--- src/rtl/mmt_cdc_hs_ctrl.sv ---
`default_nettype none
// ============================================================================
//  Module  : mmt_cdc_hs_ctrl (with helper mmt_sync_single)
//  Brief   : Source-side 2-phase (toggle) req/ack controller for a multi-bit
//            bus crossing into an asynchronous domain. Holds the data bus
//            stable while a transfer is outstanding, synchronises the
//            returning ack, and provides a watchdog plus sticky error flags.
//  Revision: 1.0  initial release
// ============================================================================

// ----------------------------------------------------------------------------
//  mmt_sync_single : single-bit multi-flop synchroniser
// ----------------------------------------------------------------------------
module mmt_sync_single #(
  parameter int Depth      = 3,
  parameter bit AsyncReset = 1'b1,
  parameter bit AsyncSet   = 1'b0
) (
  input  logic clk,
  input  logic rstn,
  input  logic i_d,
  output logic o_q
);

  localparam logic c_rst_val = AsyncSet ? 1'b1 : 1'b0;

  logic [Depth-1:0] r_sync;

  generate
    if (AsyncReset) begin : g_async_rst
      // Shift chain, cleared asynchronously so the output is defined during reset
      always_ff @(posedge clk or negedge rstn) begin
        if (!rstn) r_sync <= {Depth{c_rst_val}};
        else       r_sync <= {r_sync[Depth-2:0], i_d};
      end
    end else begin : g_sync_rst
      // Shift chain, cleared on the next clock edge while reset is held
      always_ff @(posedge clk) begin
        if (!rstn) r_sync <= {Depth{c_rst_val}};
        else       r_sync <= {r_sync[Depth-2:0], i_d};
      end
    end
  endgenerate

  assign o_q = r_sync[Depth-1];

endmodule

// ----------------------------------------------------------------------------
//  mmt_cdc_hs_ctrl : top-level handshake controller
// ----------------------------------------------------------------------------
module mmt_cdc_hs_ctrl #(
  parameter int DataWidth     = 8,
  parameter int SyncDepth     = 3,
  parameter int TimeoutCycles = 64,
  parameter int CntWidth      = 16
) (
  input  logic                 clk,
  input  logic                 rstn,
  input  logic                 src_valid,
  output logic                 src_ready,
  input  logic [DataWidth-1:0] src_data,
  output logic                 xfer_req,
  output logic [DataWidth-1:0] xfer_data,
  input  logic                 xfer_ack,
  output logic                 done,
  output logic                 busy,
  output logic                 timeout_err,
  output logic                 proto_err,
  input  logic                 err_clr,
  output logic [CntWidth-1:0]  xfer_cnt
);

  typedef enum logic [0:0] {
    ST_IDLE     = 1'b0,
    ST_WAIT_ACK = 1'b1
  } state_t;

  state_t               r_state;
  state_t               w_state_nxt;
  logic                 w_accept;
  logic                 w_complete;
  logic                 w_timeout_hit;
  logic                 w_ack_s;
  logic                 r_req;
  logic [DataWidth-1:0] r_data;
  logic                 r_done;
  logic                 r_timeout_err;
  logic                 r_proto_err;
  logic [CntWidth-1:0]  r_cnt;

  // The ack is the only signal crossing in; it touches nothing before this chain
  mmt_sync_single #(
    .Depth      (SyncDepth),
    .AsyncReset (1'b1),
    .AsyncSet   (1'b0)
  ) u_ack_sync (
    .clk  (clk),
    .rstn (rstn),
    .i_d  (xfer_ack),
    .o_q  (w_ack_s)
  );

  // State register
  always_ff @(posedge clk or negedge rstn) begin
    if (!rstn) r_state <= ST_IDLE;
    else       r_state <= w_state_nxt;
  end

  // Next-state decode: accept in IDLE, complete when the synced ack matches req
  always_comb begin
    w_state_nxt = r_state;
    w_accept    = 1'b0;
    w_complete  = 1'b0;
    case (r_state)
      ST_IDLE: begin
        if (src_valid) begin
          w_accept    = 1'b1;
          w_state_nxt = ST_WAIT_ACK;
        end
      end
      ST_WAIT_ACK: begin
        if (w_ack_s == r_req) begin
          w_complete  = 1'b1;
          w_state_nxt = ST_IDLE;
        end
      end
      default: w_state_nxt = ST_IDLE;
    endcase
  end

  // Watchdog: counts waiting cycles, saturating at TimeoutCycles-1; a match on
  // the same edge as expiry wins, so no timeout is flagged in that case
  generate
    if (TimeoutCycles > 0) begin : g_wd
      localparam int c_wd_w = (TimeoutCycles > 1) ? $clog2(TimeoutCycles) : 1;
      localparam logic [c_wd_w-1:0] c_wd_max = c_wd_w'(TimeoutCycles - 1);
      logic [c_wd_w-1:0] r_wd;

      // Watchdog counter, restarted on every accepted word
      always_ff @(posedge clk or negedge rstn) begin
        if (!rstn)
          r_wd <= '0;
        else if (w_accept)
          r_wd <= '0;
        else if ((r_state == ST_WAIT_ACK) && !w_complete && (r_wd != c_wd_max))
          r_wd <= r_wd + c_wd_w'(1);
      end

      assign w_timeout_hit = (r_state == ST_WAIT_ACK) && !w_complete && (r_wd == c_wd_max);
    end else begin : g_no_wd
      assign w_timeout_hit = 1'b0;
    end
  endgenerate

  // Request toggle, held data bus, done pulse and completion counter
  always_ff @(posedge clk or negedge rstn) begin
    if (!rstn) begin
      r_req  <= 1'b0;
      r_data <= '0;
      r_done <= 1'b0;
      r_cnt  <= '0;
    end else begin
      r_done <= w_complete;
      if (w_accept) begin
        r_req  <= ~r_req;
        r_data <= src_data;
      end
      if (w_complete) r_cnt <= r_cnt + CntWidth'(1);
    end
  end

  // Sticky error flags; a set condition outranks a same-cycle clear
  always_ff @(posedge clk or negedge rstn) begin
    if (!rstn) begin
      r_timeout_err <= 1'b0;
      r_proto_err   <= 1'b0;
    end else begin
      if (w_timeout_hit)  r_timeout_err <= 1'b1;
      else if (err_clr)   r_timeout_err <= 1'b0;
      if ((r_state == ST_IDLE) && (w_ack_s != r_req)) r_proto_err <= 1'b1;
      else if (err_clr)                               r_proto_err <= 1'b0;
    end
  end

  assign src_ready   = (r_state == ST_IDLE);
  assign busy        = (r_state == ST_WAIT_ACK);
  assign xfer_req    = r_req;
  assign xfer_data   = r_data;
  assign done        = r_done;
  assign timeout_err = r_timeout_err;
  assign proto_err   = r_proto_err;
  assign xfer_cnt    = r_cnt;

endmodule
`default_nettype wire

--- config.mk ---
export PLATFORM = ihp-sg13g2
export DESIGN_NAME = mmt_cdc_hs_ctrl
export DESIGN_NICKNAME = d
export VERILOG_FILES = /design/src/rtl/mmt_cdc_hs_ctrl.sv
export SDC_FILE = /design/constraint.sdc
export NUM_CORES = 1
export LEC_CHECK = 0
export BUFFER_PORTS_ARGS = -buffer_cell sg13g2_buf_4
export CAP_MARGIN = 5
export CORE_UTILIZATION = 52
export CTS_CLUSTER_DIAMETER = 40
export CTS_CLUSTER_SIZE = 8
export DETAILED_ROUTE_END_ITERATION = 16
export PLACE_DENSITY = 0.79
export SETUP_SLACK_MARGIN = 0.1
export SYNTH_ARGS = -nofsm -noshare
export SYNTH_HDL_FRONTEND = slang
export SYNTH_SLANG_ARGS = --single-unit
--- constraint.sdc ---
create_clock -name clk -period 1.4 [get_ports clk]
set_input_delay 0.07 -clock clk [delete_from_list [all_inputs] [get_ports clk]]
set_output_delay 0.07 -clock clk [all_outputs]
set_load 0.02 [all_outputs]
==> results_dict.tcl, run 1 <==
set metrics [dict create \
    end_kind "flop" \
    start_util_pct 54.0 \
    wirelength_um 4860 \
    grt_pass1_vias 1162 \
    taps 0 \
    whs_ns 0.0316 \
    vias 1100 \
    final_hold_viol_count 0 \
    top_layer "Metal5" \
    synth_area_um2 2850 \
    num_antenna_cells 0 \
    avgSynthCellArea_um2 22.1 \
    start_kind "flop" \
    drt-metal2-wl_um 2870 \
    clockBufferDepth 2 \
    slew_violations 0 \
    grt_max_degree 9 \
    r2r_cells 5 \
    yosysTopAreaCellShare_pct 65.3 \
    drt-initial-drc-count 49 \
    post-route-min-period_ns 1.16 \
    drt_pass1_iterations 4 \
    antenna_found_initial 0 \
    globalRouteTotalUtil_pct 5.93 \
    fp.dieW_um 109 \
    max-slew-margin-rel_pct 89.0 \
    utilization_pct 70.3 \
    root_buffer "buf_4" \
    antenna_left 0 \
    rows 19 \
    synthesis.nets 142 \
    total_power_mw 3.43 \
    r2r-end "g_wd.r_wd[3]" \
    critPathMaxFanout 5 \
    cts_buffers 9 \
    viasPerCell 5.67 \
    fmaxAchievable_mhz 859 \
    clk_latency_ns 0.22 \
    nets 207 \
    clk_pin_slew_ns 0.04 \
    drive_gt1_share_pct 28.4 \
    grt_pass1_wl_um 7540 \
    cp.required_ns 1.48 \
    route.metal3.wl_um 1940 \
    netlist-cell-type-count 21 \
    setup_viol 0 \
    core_um2 5270 \
    hold_end "g_wd.r_wd[2]" \
    power_density_nw_per_um2 924 \
    die_area_um2 11900 \
    hold_path_depth 2 \
    period_share_pct 83.2 \
    syn-instance-count 129 \
    gp_congestion 0.513 \
    die_y_um 109 \
    tightest_slew_ns 0.276 \
    synth_area_leaders "dfrbpq_1, xnor2_1, mux2_1, xor2_1, and2_1" \
    yosysSeqAreaShare_pct 65.3 \
    io_buffers 42 \
    fanout_violations 0 \
    r2r_slack_ns 0.24 \
    hp-class "input port to flop" \
    rsz0062_at_grt "no" \
    cts_tree "built" \
    hpwl_um 3810 \
    ir_drop_uv 5680 \
    worstSetupPathType "flop to flop" \
    gr-total-overflow 0 \
    reg2reg_from "xfer_req" \
    hp-start "src_valid" \
    htree_levels 3 \
    num_io_pins 43 \
    cp.arrival_ns 1.24 \
    drv_cap 0 \
    fin_skew_ns 0.00344 \
    route.detailed.drc 0 \
    status "finished clean" \
    yosysTopAreaCell "dfrbpq_1" \
    cts.sinks 38 \
    route.metal4.wl_um 52 \
    setup-tns-final_ns 0 \
    final_cells 194 \
    p_leak_nw 122 \
    wl_per_cell_um 25.1 \
    syn2layout_area_growth_pct 30.1 \
    fillers 252 \
    startpoint "xfer_req" \
    synth_warnings 1 \
    dp_cells 178 \
    synth-seq-cells 38 \
]
power by group:
group / internal (mW) / switching (mW) / total [mW]
clock: 0.239 / 0.231 / 0.470
sequential: 1.89 / 0.168 / 2.06
combinational: 0.479 / 0.419 / 0.898
cells in the final DEF (no fill, tap or decap):
master	synthesis	layout
nor2b_1	2	2
dlygate4sd3_1	0	1
xor2_1	6	6
nand4_1	7	7
o21ai_1	3	3
nor3_1	3	2
inv_1	7	9
a221oi_1	3	3
mux2_1	8	8
a21o_1	1	1
buf_1	1	10
and3_1	2	2
and2_1	9	9
buf_2	0	2
nor3_2	0	1
nand2_1	9	9
a22oi_1	2	2
nand3_1	6	6
nand2b_1	1	1
nor2_1	5	5
dfrbpq_1	38	38
buf_4	0	51
or2_2	1	1
xnor2_1	12	12
a21oi_1	3	3
final cells by class:
cell class | instances | area (um^2) | share of cell area, %
clock inverter | 2 | 10.9 | 0.294
timing repair buffer | 55 | 717 | 19.3
inverter | 7 | 38.1 | 1.03
sequential | 38 | 1860 | 50.2
multi-input combinational | 83 | 951 | 25.6
clock buffer | 9 | 131 | 3.52
per-stage QoR:
stage / setup WS, ns / area [um^2]
finish: 0.235 / 3710
global route: 0.156 / 3710
CTS: 0.154 / 3670
detailed placement: 0.171 / 3510
global placement: 0.284 / 3510
floorplan: 0.311 / 2850
worst max-delay path by stage:
stage	endpoint
after floorplan	xfer_cnt[9]
after global placement	xfer_cnt[9]
after detailed placement	xfer_cnt[9]
after CTS	xfer_cnt[9]
after global routing	xfer_cnt[14]
final	g_wd.r_wd[3]
synth_stat cells (all sizes together):
master and number:
a221oi 3, nor3 3, nand3 6, o21ai 3, dfrbpq 38, nand4 7
nor2 5, a21o 1, a21oi 3, mux2 8, nor2b 2, a22oi 2
and3 2, xnor2 12, buf 1, inv 7, nand2 9, and2 9
nand2b 1, or2 1, xor2 6
worst max-delay path, cell delays in order, from the launching register on:
cell      delay, ns
dfrbpq_1       0.21
xor2_1         0.25
buf_2          0.15
and2_1         0.15
nand3_1        0.12
a221oi_1       0.15
flip-flops by register name (all words and copies together) (netlist names):
register	flops
busy	1
done	1
g_wd.r_wd	6
proto_err	1
timeout_err	1
u_ack_sync.r_sync	3
xfer_cnt	16
xfer_data	8
xfer_req	1
layer usage:
metal	GRT usage (%)	vias to the layer above
Metal5	0	-
Metal4	0	3
Metal3	8.62	10
Metal2	16.1	482
Metal1	-	605
what timing repair did:
item / 4_1_cts / 5_1_grt
endpoints found under the hold margin: 1 / 0
setup endpoints to repair: 0 / 4
setup buffers: 0 / 4
hold buffers: 1 / 0
resized for setup: 0 / 1
logic make-up (layout without fill, tap and decap cells):
kind of cell    after synthesis  after routing  synth area share, %
compound gates               12             12                 4.64
xor+xnor                     18             18                 9.17
buf+inv                       8             73                 1.59
flops                        38             38                 65.3
mux                           8              8                 5.09
simple gates                 45             45                 14.2
Note: power is estimated with default switching activity, not from simulation.
==> inputs of run 2 (changes only) <==
- CORE_UTILIZATION: 52 -> 47
- PLACE_DENSITY: 0.79 -> 0.75
- clock period: 1.4 -> 1.05 ns (I/O delays scaled with it)
==> results_dict.tcl, run 2 (same netlist as run 1, synthesis figures left out) <==
set metrics [dict create \
    antenna_left 0 \
    htree_levels 3 \
    start_kind "flop" \
    rsz0062_at_grt "yes" \
    clk_pin_slew_ns 0.04 \
    gr-total-overflow 0 \
    whs_ns 0.0175 \
    num_io_pins 43 \
    cpPeakStageDelay_ns 0.19 \
    core_um2 5840 \
    num_antenna_cells 0 \
    cp.required_ns 1.15 \
    p_leak_nw 146 \
    hp-start "src_valid" \
    fmaxAchievable_mhz 1020 \
    taps 0 \
    r2r-end "xfer_cnt[8]" \
    route.metal4.wl_um 89 \
    crit_family "simple AND/OR/NAND/NOR gates" \
    mostFrequentLayoutCells "buf_4, dfrbpq_1, buf_1" \
    clockBufferDepth 2 \
    route.metal3.wl_um 2180 \
    dpl_cell_area_um2 3610 \
    end_kind "flop" \
    vias 1230 \
    cp_num_buf_inv 1 \
    tightest_slew_ns 0.237 \
    period_share_pct 93.3 \
    slew_violations 0 \
    max-slew-margin-rel_pct 90.5 \
    clk_latency_ns 0.22 \
    nets 228 \
    final_common_cell "buf_4" \
    worst_path_max_delay_cell "dfrbpq_2" \
    globalRouteTotalUtil_pct 6.42 \
    grt_max_degree 9 \
    drt-metal2-wl_um 3130 \
    power_density_nw_per_um2 1210 \
    hpwl_um 4150 \
    syn2layout_area_growth_pct 41.2 \
    viasPerCell 5.59 \
    largest_reg_flops 16 \
    grt_pass1_wl_um 8680 \
    drt-initial-drc-count 74 \
    worstSetupPathType "flop to flop" \
    fp.dieW_um 113 \
    status "finished clean" \
    io_buffers 42 \
    rows 20 \
    cts_tree "built" \
    antenna_found_initial 0 \
    start_util_pct 48.8 \
    hold_path_depth 2 \
    fanout_violations 0 \
    cp.arrival_ns 1.08 \
    grt_pass1_vias 1330 \
    dp_cells 189 \
    drv_cap 0 \
    setup_viol 0 \
    r2r_slack_ns 0.07 \
    final_cells 220 \
    die_area_um2 12700 \
    hp-class "input port to flop" \
    root_buffer "buf_4" \
    die_y_um 113 \
    crit_path_cell_trace "xor2_1, buf_2, nor3_2, and3_1, xor2_1" \
    reg2reg_from "xfer_req" \
    ir_drop_uv 12100 \
    setup-tns-final_ns 0 \
    route.detailed.drc 0 \
    cpMostUsedCell "xor2_1" \
    final_hold_viol_count 0 \
    r2r_cells 5 \
    fin_skew_ns 0.00634 \
    drive_gt1_share_pct 35.5 \
    drt_pass1_iterations 4 \
    critPathMaxFanout 5 \
    wl_per_cell_um 24.6 \
    finalInstanceArea_um2 4020 \
    gp_congestion 0.522 \
    cts.sinks 38 \
    wirelength_um 5400 \
    hold_end "g_wd.r_wd[2]" \
    post-route-min-period_ns 0.979 \
    cts_buffers 9 \
]
run 2: cell types whose count changed in the layout (fill, tap and decap cells not counted), moves of 3 or more:
cell / delta
nor2_2: +3
buf_2: +4
dfrbpq_1: -4
dlygate4sd3_1: +3
dfrbpq_2: +4
nor2_1: -3
buf_4: +3
buf_1: +15
run 2: how the worst max path moves through the flow:
stage	start	endpoint	slack, ns	cells past startpoint
finish	xfer_req	xfer_cnt[8]	0.07	5
global route	xfer_req	xfer_cnt[8]	-0.02	5
CTS	u_ack_sync.r_sync[2]	xfer_cnt[8]	0.09	5
detailed placement	xfer_req	g_wd.r_wd[4]	-0.04	4
global placement	xfer_req	g_wd.r_wd[3]	0.06	5
floorplan	xfer_req	g_wd.r_wd[5]	0.005	4
run 2: timing repair:
item                       CTS  global route
pin swaps                   10             8
setup buffers                9             2
hold buffers                 1             3
gates cloned                 0             0
resized for setup            7            13
hold endpoints to repair     1             3
setup endpoints to repair   15            29
run 2: where the power goes:
part	switching [mW]	total (mW)	internal, mW
Sequential	0.176	2.71	2.53
Clock	0.332	0.705	0.373
Combinational	0.685	1.44	0.754
Total	1.19	4.85	3.66
run 2: per-stage QoR:
| stage | power (mW) | util [%] | setup slack, ns |
|---|---|---|---|
| 4_1_cts | 4.83 | 66.8 | 0.0896 |
| 3_5_place_dp | 4.04 | 61.7 | -0.0351 |
| 6_report | 4.85 | 68.9 | 0.0708 |
| 5_1_grt | 5.09 | 68.9 | -0.0201 |
| 3_3_place_gp | 3.99 | 61.7 | 0.0649 |
| 2_1_floorplan | 3.34 | - | 0.00492 |
run 2: final cells by class:
| cell class | count | area [um^2] |
|---|---|---|
| Sequential cell | 38 | 1870 |
| Inverter | 7 | 39.9 |
| Fill cell | 258 | 1820 |
| Multi-Input combinational cell | 83 | 996 |
| Clock inverter | 2 | 10.9 |
| Timing Repair Buffer | 76 | 942 |
| Clock buffer | 14 | 167 |
run 2: worst reg2reg max path: stages, from the launching register on:
cell and delay (ns):
dfrbpq_2 0.19, xor2_1 0.12, buf_2 0.11, nor3_2 0.17, and3_1 0.17, xor2_1 0.10
run 2: layer usage:
metal,global-route usage (%),vias up,share of wire [%]
Metal5,0,-,0
Metal2,17.7,556,58
Metal3,8.98,22,40
Metal4,0.115,0,1.6
Metal1,-,652,-
==> inputs of run 3 (changes only) <==
- CORE_UTILIZATION: 47 -> 35
- PLACE_DENSITY: 0.75 -> 0.59
==> results_dict.tcl, run 3 (same netlist as run 1, synthesis figures left out) <==
set metrics [dict create \
    globalRouteTotalUtil_pct 5.07 \
    total_power_mw 4.87 \
    power_density_nw_per_um2 1170 \
    io_buffers 42 \
    wirelength_um 5400 \
    wl_per_cell_um 23.5 \
    utilization_pct 53.2 \
    route.detailed.drc 0 \
    antenna_found_initial 0 \
    cp.arrival_ns 1.08 \
    worstSetupPathType "flop to flop" \
    vias 1237 \
    core_um2 7800 \
    drv_cap 0 \
    root_buffer "buf_4" \
    status "finished clean" \
    crit_path_cell_trace "xor2_1, buf_1, nand4_1, buf_2, o21ai_1, and2_1" \
    post-route-min-period_ns 0.969 \
    setup-tns-final_ns 0 \
    fp.dieW_um 125 \
    slew_violations 0 \
    cpPeakStageDelay_ns 0.19 \
    taps 0 \
    die_y_um 125 \
    num_antenna_cells 0 \
    fanout_violations 0 \
    drive_gt1_share_pct 35.2 \
    largest_reg_flops 16 \
    crit_family "buffers and inverters" \
    rsz0062_at_grt "yes" \
    fmaxAchievable_mhz 1030 \
    cts.sinks 38 \
    critPathMaxFanout 5 \
    rows 23 \
    fillers 420 \
    gr-total-overflow 0 \
    whs_ns 0.0318 \
    worst_path_max_delay_cell "dfrbpq_2" \
    ir_drop_uv 5900 \
    final_hold_viol_count 0 \
    cts_buffers 9 \
    drt_pass1_iterations 4 \
    num_io_pins 43 \
    die_area_um2 15700 \
    hpwl_um 4110 \
    gp_congestion 0.543 \
    clk_pin_slew_ns 0.04 \
    setup_viol 0 \
    mostFrequentLayoutCells "buf_4, dfrbpq_1, buf_1" \
    clockBufferDepth 2 \
    max-slew-margin-rel_pct 90.8 \
    grt_pass1_wl_um 8220 \
    period_share_pct 92.3 \
    p_leak_nw 263 \
    start_kind "flop" \
    hp-class "input port to flop" \
    tightest_slew_ns 0.231 \
    clk_latency_ns 0.23 \
    viasPerCell 5.38 \
    syn2layout_area_growth_pct 45.5 \
    cp_num_buf_inv 2 \
    final_common_cell "buf_4" \
    r2r_slack_ns 0.08 \
    htree_levels 3 \
    antenna_left 0 \
    drt-initial-drc-count 72 \
    cp.required_ns 1.16 \
    grt_max_degree 9 \
    end_kind "flop" \
    grt_pass1_vias 1275 \
    cts_tree "built" \
    fin_skew_ns 0.00502 \
    start_util_pct 36.5 \
    nets 238 \
]
==> run 3: metal layers <==
layer / global-route usage [%] / vias up / wire [um]
Metal1: - / 672 / -
Metal2: 12.5 / 544 / 2850
Metal3: 8.24 / 21 / 2450
Metal4: 0.122 / 0 / 100
Metal5: 0 / - / 0
==> run 3: final cells by class <==
cell class | instances | area, um^2 | share of cell area [%]
Inverter | 7 | 39.9 | 0.962
Timing Repair Buffer | 86 | 1070 | 25.7
Clock buffer | 14 | 167 | 4.02
Clock inverter | 2 | 10.9 | 0.262
Sequential cell | 38 | 1870 | 45.1
Multi-Input combinational cell | 83 | 994 | 24.0
==> run 3: worst register-to-register path: stages (launching register included) <==
cell and delay (ns):
dfrbpq_2 0.19, xor2_1 0.15, buf_1 0.10, nand4_1 0.11
buf_2 0.13, o21ai_1 0.09, and2_1 0.10
==> run 3: power breakdown <==
group	internal (mW)	switching, mW
Clock	0.373	0.329
Sequential	2.53	0.178
Combinational	0.775	0.685
==> run 3: final timing paths <==
kind / cells past startpoint / to / start
min in group asynchronous: 2 / xfer_data[5] / rstn
max in group asynchronous: 3 / xfer_cnt[9] / rstn
worst min-delay path: 2 / xfer_data[0] / src_data[0]
worst min register to register: 0 / u_ack_sync.r_sync[1] / u_ack_sync.r_sync[0]
worst max-delay path: 6 / g_wd.r_wd[5] / xfer_req
worst max register to register: 6 / g_wd.r_wd[5] / xfer_req
==> run 3: timing repair <==
action,4_1_cts,5_1_grt
gates resized for setup,5,17
setup endpoints to repair,12,20
endpoints found under the hold margin,5,7
pin swaps,7,12
setup buffers,8,6
hold buffers,3,7
==> run 3: metrics by stage <==
step | cell area, um^2 | setup WS, ns | cells
after global placement | 3630 | 0.0649 | 190
after global routing | 4150 | 0.00256 | 230
final | 4150 | 0.0811 | 230
after floorplan | 2860 | 0.00492 | 129
after detailed placement | 3630 | 0.0300 | 190
after CTS | 3930 | 0.0820 | 217
